File: src/rtl/vga_pattern_ctrl.sv
// ---------------------------------------------------------------------------
// vga_pattern_ctrl
//
// Timing and test-pattern controller for a 640x480@60Hz VGA output running on
// the 25 MHz pixel clock. Two free-running counters walk each line and each
// frame through sync, back porch, active and front porch. A small pattern
// state machine steps through a set of RGB565 test patterns. It changes
// pattern only on frame boundaries.
//
// Every output is registered from the decode of the current counter values.
// This gives a fixed one-clock latency, and all outputs stay mutually aligned.
//
// Optional build macro:
//   VGA_TEST_BORDER_EN - when defined, the first/last active column and the
//                        first/last active line are forced to white (FFFF).
//                        When undefined, no border logic is built.
//
// Ports:
//   clk          in   pixel clock (25 MHz)
//   rst_n        in   asynchronous active-low reset
//   pause        in   level; freezes auto-advance (frame counter holds)
//   next_req     in   one-cycle pulse; advance at the next frame boundary
//   hys          out  horizontal sync, active low
//   vys          out  vertical sync, active low
//   de           out  data enable, high in the active pixel area
//   lcd_rgb      out  RGB565 pixel, zero outside the active area
//   frame_start  out  one-cycle pulse on the first output cycle of a frame
//   pat_idx      out  index of the pattern currently shown
// ---------------------------------------------------------------------------
module vga_pattern_ctrl #(
    parameter int H_SYNC         = 96,
    parameter int H_BACK         = 48,
    parameter int H_ACT          = 640,
    parameter int H_FRONT        = 16,
    parameter int V_SYNC         = 2,
    parameter int V_BACK         = 33,
    parameter int V_ACT          = 480,
    parameter int V_FRONT        = 10,
    parameter int FRAMES_PER_PAT = 60
) (
    input  logic        clk,
    input  logic        rst_n,
    input  logic        pause,
    input  logic        next_req,
    output logic        hys,
    output logic        vys,
    output logic        de,
    output logic [15:0] lcd_rgb,
    output logic        frame_start,
    output logic [2:0]  pat_idx
);

    localparam int H_TOT     = H_SYNC + H_BACK + H_ACT + H_FRONT;
    localparam int V_TOT     = V_SYNC + V_BACK + V_ACT + V_FRONT;
    localparam int H_ACT_BEG = H_SYNC + H_BACK;
    localparam int H_ACT_END = H_SYNC + H_BACK + H_ACT;
    localparam int V_ACT_BEG = V_SYNC + V_BACK;
    localparam int V_ACT_END = V_SYNC + V_BACK + V_ACT;
    localparam int BAR_W     = H_ACT / 8;

    localparam int HW = $clog2(H_TOT);
    localparam int VW = $clog2(V_TOT);
    localparam int FW = (FRAMES_PER_PAT > 1) ? $clog2(FRAMES_PER_PAT) : 1;
    localparam int BW = (BAR_W > 1) ? $clog2(BAR_W) : 1;

    typedef enum logic [2:0] {
        PAT_RED   = 3'd0,
        PAT_GREEN = 3'd1,
        PAT_BLUE  = 3'd2,
        PAT_WHITE = 3'd3,
        PAT_BARS  = 3'd4
    } pat_e;

    // Counter and control state
    logic [HW-1:0] hcnt_q, hcnt_d;
    logic [VW-1:0] vcnt_q, vcnt_d;
    logic [FW-1:0] fcnt_q, fcnt_d;
    logic          pend_q, pend_d;
    logic [BW-1:0] bar_pix_q, bar_pix_d;
    logic [2:0]    bar_idx_q, bar_idx_d;
    pat_e          pat_q, pat_d;

    // Registered outputs
    logic          hys_q, hys_d;
    logic          vys_q, vys_d;
    logic          de_q, de_d;
    logic [15:0]   rgb_q, rgb_d;
    logic          fs_q, fs_d;
    logic [2:0]    pat_idx_q, pat_idx_d;

    // Decode helpers
    logic          h_end;
    logic          frame_end;
    logic          advance;
    logic          h_active;
    logic          v_active;
    logic [15:0]   pat_colour;

    assign h_end     = (hcnt_q == HW'(H_TOT - 1));
    assign frame_end = h_end && (vcnt_q == VW'(V_TOT - 1));
    assign h_active  = (hcnt_q >= HW'(H_ACT_BEG)) && (hcnt_q < HW'(H_ACT_END));
    assign v_active  = (vcnt_q >= VW'(V_ACT_BEG)) && (vcnt_q < VW'(V_ACT_END));

    // A pending request always wins. Otherwise the counter must reach its
    // last value while not paused.
    assign advance = pend_q || (!pause && (fcnt_q == FW'(FRAMES_PER_PAT - 1)));

    function automatic logic [15:0] bar_colour(input logic [2:0] idx);
        logic [15:0] c;
        case (idx)
            3'd0:    c = 16'hFFFF;
            3'd1:    c = 16'hFFE0;
            3'd2:    c = 16'h07FF;
            3'd3:    c = 16'h07E0;
            3'd4:    c = 16'hF81F;
            3'd5:    c = 16'hF800;
            3'd6:    c = 16'h001F;
            default: c = 16'h0000;
        endcase
        return c;
    endfunction

    // Line and frame position counters
    always_comb begin
        hcnt_d = hcnt_q + HW'(1);
        vcnt_d = vcnt_q;
        if (h_end) begin
            hcnt_d = '0;
            if (vcnt_q == VW'(V_TOT - 1)) begin
                vcnt_d = '0;
            end else begin
                vcnt_d = vcnt_q + VW'(1);
            end
        end
    end

    // The bar counter tracks the current column within the active area.
    // It is preloaded on the cycle before h-active begins, so the active
    // area needs no divider. The index may wrap past 7 at the end of the
    // line; that value is never used because it lies outside h-active.
    always_comb begin
        bar_pix_d = bar_pix_q;
        bar_idx_d = bar_idx_q;
        if (hcnt_q == HW'(H_ACT_BEG - 1)) begin
            bar_pix_d = '0;
            bar_idx_d = '0;
        end else if (h_active) begin
            if (bar_pix_q == BW'(BAR_W - 1)) begin
                bar_pix_d = '0;
                bar_idx_d = bar_idx_q + 3'd1;
            end else begin
                bar_pix_d = bar_pix_q + BW'(1);
            end
        end
    end

    // Frame counter and pending request are updated only on the last cycle
    // of a frame. The exception is next_req, which is latched in any cycle.
    // A request that arrives on the boundary cycle itself survives the
    // clear, so it takes effect at the following boundary.
    always_comb begin
        fcnt_d = fcnt_q;
        pend_d = pend_q | next_req;
        if (frame_end) begin
            if (advance) begin
                fcnt_d = '0;
                pend_d = next_req;
            end else if (!pause) begin
                fcnt_d = fcnt_q + FW'(1);
            end
        end
    end

    // Pattern state machine: next-state logic
    always_comb begin
        pat_d = pat_q;
        if (frame_end && advance) begin
            case (pat_q)
                PAT_RED:   pat_d = PAT_GREEN;
                PAT_GREEN: pat_d = PAT_BLUE;
                PAT_BLUE:  pat_d = PAT_WHITE;
                PAT_WHITE: pat_d = PAT_BARS;
                default:   pat_d = PAT_RED;
            endcase
        end
    end

    // Pattern colour for the current pixel, before gating by de
    always_comb begin
        pat_colour = 16'h0000;
        case (pat_q)
            PAT_RED:   pat_colour = 16'hF800;
            PAT_GREEN: pat_colour = 16'h07E0;
            PAT_BLUE:  pat_colour = 16'h001F;
            PAT_WHITE: pat_colour = 16'hFFFF;
            PAT_BARS:  pat_colour = bar_colour(bar_idx_q);
            default:   pat_colour = 16'h0000;
        endcase
`ifdef VGA_TEST_BORDER_EN
        if ((hcnt_q == HW'(H_ACT_BEG)) || (hcnt_q == HW'(H_ACT_END - 1)) ||
            (vcnt_q == VW'(V_ACT_BEG)) || (vcnt_q == VW'(V_ACT_END - 1))) begin
            pat_colour = 16'hFFFF;
        end
`endif
    end

    // Output decode from the current counters. These values are registered,
    // so the connector sees them one clock later, all outputs together.
    // pat_idx is sampled from the pattern state here, which makes the new
    // index first appear in the same cycle as frame_start.
    always_comb begin
        hys_d     = !(hcnt_q < HW'(H_SYNC));
        vys_d     = !(vcnt_q < VW'(V_SYNC));
        de_d      = h_active && v_active;
        rgb_d     = (h_active && v_active) ? pat_colour : 16'h0000;
        fs_d      = (hcnt_q == '0) && (vcnt_q == '0);
        pat_idx_d = pat_q;
    end

    // Counter, control and pattern state registers
    always_ff @(posedge clk or negedge rst_n) begin
        if (!rst_n) begin
            hcnt_q    <= '0;
            vcnt_q    <= '0;
            fcnt_q    <= '0;
            pend_q    <= 1'b0;
            bar_pix_q <= '0;
            bar_idx_q <= '0;
            pat_q     <= PAT_RED;
        end else begin
            hcnt_q    <= hcnt_d;
            vcnt_q    <= vcnt_d;
            fcnt_q    <= fcnt_d;
            pend_q    <= pend_d;
            bar_pix_q <= bar_pix_d;
            bar_idx_q <= bar_idx_d;
            pat_q     <= pat_d;
        end
    end

    // Output registers
    always_ff @(posedge clk or negedge rst_n) begin
        if (!rst_n) begin
            hys_q     <= 1'b1;
            vys_q     <= 1'b1;
            de_q      <= 1'b0;
            rgb_q     <= 16'h0000;
            fs_q      <= 1'b0;
            pat_idx_q <= 3'd0;
        end else begin
            hys_q     <= hys_d;
            vys_q     <= vys_d;
            de_q      <= de_d;
            rgb_q     <= rgb_d;
            fs_q      <= fs_d;
            pat_idx_q <= pat_idx_d;
        end
    end

    assign hys         = hys_q;
    assign vys         = vys_q;
    assign de          = de_q;
    assign lcd_rgb     = rgb_q;
    assign frame_start = fs_q;
    assign pat_idx     = pat_idx_q;

endmodule

File: config.mk
export PLATFORM = asap7
export DESIGN_NAME = vga_pattern_ctrl
export DESIGN_NICKNAME = d
export VERILOG_FILES = /design/src/rtl/vga_pattern_ctrl.sv
export SDC_FILE = /design/constraint.sdc
export NUM_CORES = 1
export LEC_CHECK = 0
export BUFFER_PORTS_ARGS = -buffer_cell BUFx2_ASAP7_75t_R
export CAP_MARGIN = 30
export CORE_MARGIN = 0.5
export CORE_UTILIZATION = 64
export CORNER = TC
export DETAILED_ROUTE_END_ITERATION = 6
export GPL_TIMING_DRIVEN = 0
export PLACE_DENSITY = 0.86
export SYNTH_ARGS = -nofsm -noshare
export SYNTH_HDL_FRONTEND = slang
export SYNTH_SLANG_ARGS = --single-unit
File: constraint.sdc
# times in ps, capacitances in fF
create_clock -name clk -period 625 [get_ports clk]
set_input_delay 62.5 -clock clk [delete_from_list [all_inputs] [get_ports clk]]
set_output_delay 62.5 -clock clk [all_outputs]
set_load 1 [all_outputs]
==> results of run 1 <==
-- worst reg2reg max path, delay by kind of cell (launching register included) --
family,cells,stage delay [ps]
XOR/XNOR,1,32
AND/OR/NAND/NOR,4,155
buffers and inverters,2,48
flip-flops,1,87
-- power breakdown --
part           total [µW]  internal, µW       switching [µW]
logic                4.30         0.253                 4.02
registers            53.9          53.9  0.00000000000000975
clock network        40.8          13.6                 27.2
-- flip-flops by register name (all words and copies together), names as in the netlist, 3 cells and up --
name,count
bar_idx_q,3
bar_pix_q,7
fcnt_q,6
lcd_rgb,3
pat_idx_d,3
pat_idx,3
vcnt_q,10
hcnt_q,10
-- per-layer routing --
layer,up-vias,routed length (µm)
M4,10,46
M5,0,9
M7,-,0
M3,104,310
M6,0,0
M1,994,-
M2,1411,199
-- Yosys cell counts (4+ instances only) --
master	count	area, µm²
DFFASRHQNx1	50	19.0
INVx1	35	1.53
BUFx2	17	1.24
OR3x1	17	1.49
AND3x1	14	1.22
AND2x2	13	1.14
NOR2x1	13	1.14
AO21x1	11	0.962
OR2x2	11	0.962
NAND2x1	10	0.875
AND4x1	9	0.919
OA21x2	9	0.919
OAI21x1	9	1.05
XOR2x2	8	1.28
XNOR2x2	7	1.12
NAND3x1	4	0.642
OR5x1	4	0.467
-- path summary, 6_finish.rpt --
check,start,to,slack [ps],depth (start not counted)
worst max-delay path,hcnt_q[0]$_DFF_PN0_,vcnt_q[6]$_DFFE_PN0P_,291,7
worst min-delay path,next_req,pend_q$_DFF_PN0_,17,2
worst max register to register,hcnt_q[0]$_DFF_PN0_,vcnt_q[6]$_DFFE_PN0P_,291,7
worst min register to register,fcnt_q[5]$_DFFE_PN0P_,fcnt_q[5]$_DFFE_PN0P_,61,1
max in group asynchronous,rst_n,hys$_DFF_PN1_,486,1
min in group asynchronous,rst_n,fcnt_q[5]$_DFFE_PN0P_,41,1
-- through the flow --
step           hold WS (ps)  total power [µW]  cell area, µm²  instances
6_report               16.9              99.0            45.9        408
5_1_grt                12.8               103            45.9        408
4_1_cts                15.9              99.5            45.9        408
3_5_place_dp           63.8              60.3            45.4        402
3_3_place_gp           62.8              60.3            45.4        402
2_1_floorplan          35.8              58.2            41.8        318
-- area by class of cell --
cell class                      count  area share
Multi-Input combinational cell    162       0.380
Timing Repair Buffer               26      0.0413
Clock buffer                        6      0.0117
Tap cell                           58      0.0368
Buffer                             21      0.0371
Inverter                           35      0.0333
Sequential cell                    50       0.413
Tie cell                           50      0.0476
-- logic make-up after synthesis --
| family | count (synthesis) | synth area share |
|---|---|---|
| AND/OR/NAND/NOR | 103 | 0.248 |
| XOR/XNOR | 16 | 0.0650 |
| buffers and inverters | 56 | 0.0816 |
| AO/OA/AOI/OAI | 43 | 0.126 |
| flip-flops | 50 | 0.478 |
| other | 1 | 0.00110 |
-- placed cells by master, fill, tap and decap left out, types with 3 or more instances in the layout --
cell type	n
AND2x2	13
AND3x1	14
AND4x1	9
AO21x1	11
AOI21x1	3
BUFx2	48
DFFASRHQNx1	50
INVx1	35
NAND2x1	10
NAND3x1	4
NOR2x1	13
OA211x2	3
OA21x2	9
OAI21x1	9
OR2x2	11
OR3x1	17
OR4x1	3
OR5x1	4
TIEHIx1	50
XNOR2x2	7
XOR2x2	8
==> results.ini, run 1 <==
[status]
status=complete, no violations

[clock_network]
cts_tree=built
cts_setup_buffers=0
cts_htree_levels=2
clock_path_buffers=2
holdBufCountCts=0
worstSkewPairLatency_ps=56
cts_made_buffers=5
cts.sinks=50
path_clk_slew_ps=40
cts_resized=0
root_buffer=BUFx2

[floorplanning]
core_area_um2=61.3
rows=29
die_h_um=8.87
die_area_um2=78.7
start_util=0.647
die_w_um=8.87
io_pins=27

[global_routing]
grt-busiest-layer=M2
m3_usage=0.200
grt_max_degree=51
grt_util_m4=0.0239
first_global_vias=2287
grt_use_total=0.0957
gr-usage-m2=0.222
grt_pass1_wl_um=965
gr-total-overflow=0

[setup_path]
crit_path_frequent_cell=BUFx6f
crit_required_ps=670
cp.buffers_inverters=2
worstSetupPathType=reg2reg
end_kind=flip-flop
crit_arrival_ps=379
slowest_delay_ps=87
critical_path.max_fanout=10
crit_chain=OR5x1 > BUFx6f > OR4x1 > BUFx6f > OR3x1 > OR2x2 > XOR2x2
cpMaxStageDelayCell=DFFASRHQNx1
crit_family=simple AND/OR/NAND/NOR gates
cp-start-kind=flip-flop

[sta]
setup_viol=0
slew_headroom=0.291
rsz0062_at_grt=no
final.setup_skew_ps=5.55
setup_slack_ps=291
fmax_mhz=3000
final_max_slew_viol_count=0
period_share=0.534
tightest_slew_ps=227
setup_tns_ps=0
min_period_ps=334
hold_viol=0

[place]
portBuffers=26
pre_cts_ws_ps=295
gp_congestion=0.553
dp_hpwl_um=425

[power_and_ir_drop]
irDropWorstVdd_v=0.000883
power_density_nw_per_um2=2150
power_leakage_uw=0.0372

[yosys]
syn_inst=269
async_flop_share=1.00
yosysSeqAreaShare=0.478
ys.flop_type=DFFASRHQNx1
syn_area_um2=39.7
ys_warn_count=1
ys_seq_elements=50
ys_types=33
syn_area_per_cell_um2=0.147

[layout]
layout-drive-gt1-share=0.309
fin_nets=355
syn_to_final_growth_pct=15.8
diodes=0
utilization=0.749
multi_input_area_um2=17.4
seq_area_um2=19.0
n_fill_cell=331

[detailed_routing]
ant_nets=0
first_iter_violations=50
vias=2519
totalWireLength_um=566
viasPerCell=6.17
route.detailed.drc=0
drt_first_pass_iters=3
routedWlPerCell_um=1.39

[flow_run]
max_cap_violations=0

[min_path]
min_path_type=in2reg

Power figures use the tool's default switching activity.
==> inputs of run 2 (changes only) <==
--- a/config.mk
+++ b/config.mk
@@ -5,14 +5,15 @@
 export SDC_FILE = /design/constraint.sdc
 export NUM_CORES = 1
 export LEC_CHECK = 0
+export ABC_AREA = 1
 export BUFFER_PORTS_ARGS = -buffer_cell BUFx2_ASAP7_75t_R
 export CAP_MARGIN = 30
 export CORE_MARGIN = 0.5
-export CORE_UTILIZATION = 64
+export CORE_UTILIZATION = 55
 export CORNER = TC
 export DETAILED_ROUTE_END_ITERATION = 6
 export GPL_TIMING_DRIVEN = 0
-export PLACE_DENSITY = 0.86
+export PLACE_DENSITY = 0.79
 export SYNTH_ARGS = -nofsm -noshare
 export SYNTH_HDL_FRONTEND = slang
 export SYNTH_SLANG_ARGS = --single-unit
==> constraint.sdc (replaced) <==
# times in ps, capacitances in fF
create_clock -name clk -period 295 [get_ports clk]
set_input_delay 29.5 -clock clk [delete_from_list [all_inputs] [get_ports clk]]
set_output_delay 29.5 -clock clk [all_outputs]
set_load 1 [all_outputs]
==> run 2 against run 1 <==
  * Sequential cell count did not move
  * Sequential share of layout area is 5.8 points lower
  * Largest cell class is now multi-input gates
  * Combinational power is 120% higher
  * Routed wire length increased by 15%
  * Worst setup slack worse by 280 ps
  * Non-clock buffer count rose by 2
  * Design area is 16% higher
  * Total power is 130% higher
  * Global-route usage is 1.1 points lower
  * Largest power group unchanged
  * Sequential power up 110%
  * First-iteration DRC count grew 62%
  * Critical endpoint is now fcnt_q[0]$_DFFE_PN0P_
  * Synthesized cell count grew 25%
==> results.ini, run 2 <==
[clock_network]
cts.sinks=50  ; unchanged
root_buffer=BUFx2
cts_made_buffers=5  ; unchanged
cts_resized=0  ; unchanged
worstSkewPairLatency_ps=58  ; +2 ps
cts_tree=built
path_clk_slew_ps=46  ; +7 ps
cts_htree_levels=2  ; unchanged
clock_path_buffers=2  ; unchanged

[layout]
mostFrequentLayoutCells=56 x NOR2x1, 50 x INVx1, 50 x DFFASRHQNx1, 50 x TIEHIx1, 47 x BUFx2
fin_nets=429  ; +21%
layout-drive-gt1-share=0.249  ; -0.0597
syn_to_final_growth_pct=15.8  ; about the same
diodes=0  ; unchanged
top_regs=hcnt_q x10, vcnt_q x10, bar_pix_q x7
mostFrequentLayoutCell=NOR2x1
utilization=0.662  ; -0.0874
finalInstanceArea_um2=53.5  ; +16%

[yosys]
ys_warn_count=1  ; unchanged
synth_comb_area_leader=simple AND/OR/NAND/NOR gates
ys_types=32  ; -3.0%
syn_inst=337  ; +25%
ys_seq_elements=50  ; unchanged
yosysSeqAreaShare=0.410  ; -0.0675
yosysTopAreaCellShare=0.410  ; -0.0675
ys.flop_type=DFFASRHQNx1
yosys-top-cells-count=56 x NOR2x1, 50 x DFFASRHQNx1, 50 x INVx1
syn_area_um2=46.2  ; +16%
synth-xor-area-share=0.0729  ; +0.00784
async_flop_share=1.00  ; unchanged
synth_area_leaders=DFFASRHQNx1 41%, NOR2x1 11%, NAND2x1 6.2%, XOR2x2 5.9%, INVx1 4.7%
synth_area_leader_cell=DFFASRHQNx1
synthSimpleGateAreaFrac=0.321  ; +0.0722
yosysMostFrequentCell=NOR2x1
syn_area_per_cell_um2=0.137  ; -7.0%
synth_compound_area_frac=0.116  ; -0.0102
synthAdderAreaFrac=0  ; unchanged

[sta]
slew_headroom=0.309  ; +0.0177
tightest_slew_ps=221  ; -5.67 ps
final_max_slew_viol_count=0  ; unchanged
min_period_ps=283  ; -50.6 ps
rsz0062_at_grt=no
fmax_mhz=3530  ; +18%
whs_ps=6.63  ; -10.3 ps
hold_viol=0  ; unchanged
final.setup_skew_ps=6.66  ; +1.10 ps
period_share=0.960  ; +0.426
setup_tns_ps=0  ; unchanged
setup_slack_ps=11.9  ; -279 ps
setup_viol=0  ; unchanged

[setup_path]
regToRegEndpoint=fcnt_q[0]$_DFFE_PN0P_
crit_required_ps=335  ; -335 ps
cp-start-kind=flip-flop
reg2reg_slack_ps=12  ; -279 ps
reg2reg_depth=6  ; -1
r2r_start=hcnt_q[0]$_DFF_PN0_
crit_arrival_ps=323  ; -56 ps
worstSetupPathType=reg2reg
crit_start=hcnt_q[0]$_DFF_PN0_
end_kind=flip-flop
critical_path.max_fanout=9  ; -1

[floorplanning]
die_h_um=10.2  ; +15%
die_w_um=10.2  ; +15%
core_area_um2=80.8  ; +32%
io_pins=27  ; unchanged
rows=33  ; +14%
start_util=0.572  ; -0.0755
die_area_um2=103  ; +31%

[power_and_ir_drop]
clkPwrFrac=0.478  ; +0.066
power_leakage_uw=0.0444  ; +19%
swShare=0.312  ; -0.00333
seqPwrFrac=0.481  ; -0.063
p_comb_frac=0.042  ; about the same
power_density_nw_per_um2=4340  ; +100%
power_switching_uw=72.4  ; +130%
irDropWorstVdd_v=0.00174  ; +97%
internal-power_uw=160  ; +140%

[global_routing]
first_global_vias=2747  ; +20%
grt_max_degree=51  ; unchanged
grt_use_total=0.0851  ; -0.0106
gr-total-overflow=0  ; unchanged
grt_pass1_wl_um=1130  ; +18%

[detailed_routing]
routed.top_layer=M5
totalWireLength_um=650  ; +15%
vias=2853  ; +13%
first_iter_violations=81  ; +62%
ant_nets=0  ; unchanged
routedWlPerCell_um=1.32  ; -4.8%
m2_length_um=242  ; +22%
wl_m3_um=350  ; +13%
dr_wl_m4_um=46  ; unchanged
route.detailed.drc=0  ; unchanged
viasPerCell=5.80  ; -6.1%
drt_first_pass_iters=2  ; -1

[status]
status=complete, no violations

[place]
dp_hpwl_um=501  ; +18%
portBuffers=26  ; unchanged
pre_cts_ws_ps=8.10  ; -287 ps
placed_cell_area_um2=52.2  ; +15%
gp_congestion=0.561  ; +1.4%

[min_path]
min_path_type=in2async

[flow_run]
max_cap_violations=0  ; unchanged

[run 2: how the worst max path moves through the flow]
stage | endpoint | slack [ps]
5_1_grt | vcnt_q[2]$_DFFE_PN0P_ | 2
6_report | fcnt_q[0]$_DFFE_PN0P_ | 12
4_1_cts | bar_pix_q[6]$_DFFE_PN0P_ | 4
3_3_place_gp | bar_pix_q[5]$_DFFE_PN0P_ | 9
3_5_place_dp | bar_pix_q[6]$_DFFE_PN0P_ | 8
2_1_floorplan | bar_pix_q[5]$_DFFE_PN0P_ | 24
[run 2: metrics by stage]
step | std cells | total power, µW
after global routing | 492 | 241
after CTS | 488 | 234
after detailed placement | 478 | 125
final | 492 | 232
after global placement | 478 | 125
after floorplan | 386 | 121
[run 2: what timing repair did]
action	4_1_cts	5_1_grt
endpoints found under the hold margin	1	0
endpoints found under the setup margin	0	11
hold buffers	2	0
setup buffers	0	4
[run 2: layout make-up]
type,instances,area [µm²]
buffer,17,1.37
fill,452,27.3
inverter,52,2.30
tap,66,1.92
clock buffer,7,0.773
timing repair buffer,32,2.39
clock inverter,1,0.0729
sequential,50,19.0
multi-input combinational,217,23.5
tie,50,2.19
[run 2: cell families after synthesis]
kind of cell / count (synthesis)
simple gates: 148
buf+inv: 69
flops: 50
compound gates: 48
xor+xnor: 21
other cells: 1
[run 2: power by group through the flow]
stage          logic [µW]  registers (µW)  clock network (µW)
2_1_floorplan        4.60             116                   0
3_3_place_gp         9.19             116                   0
3_5_place_dp         9.20             116                   0
4_1_cts              9.63             111                 113
5_1_grt              10.6             111                 119
6_report             9.67             111                 111
[run 2: critical path, cell delays in order (launching register included)]
cell and delay (ps):
DFFASRHQNx1 83, NOR2x2 29, NAND3x1 36, NOR3x2 43
NAND3x2 38, NOR2x1 20, NOR2x1 14
[run 2: per-layer routing]
layer  track usage  up-vias
M3           0.188      104
M6               0        0
M7               0        -
M5          0.0176        0
M1               -     1161
M2           0.189     1575
M4          0.0182       13
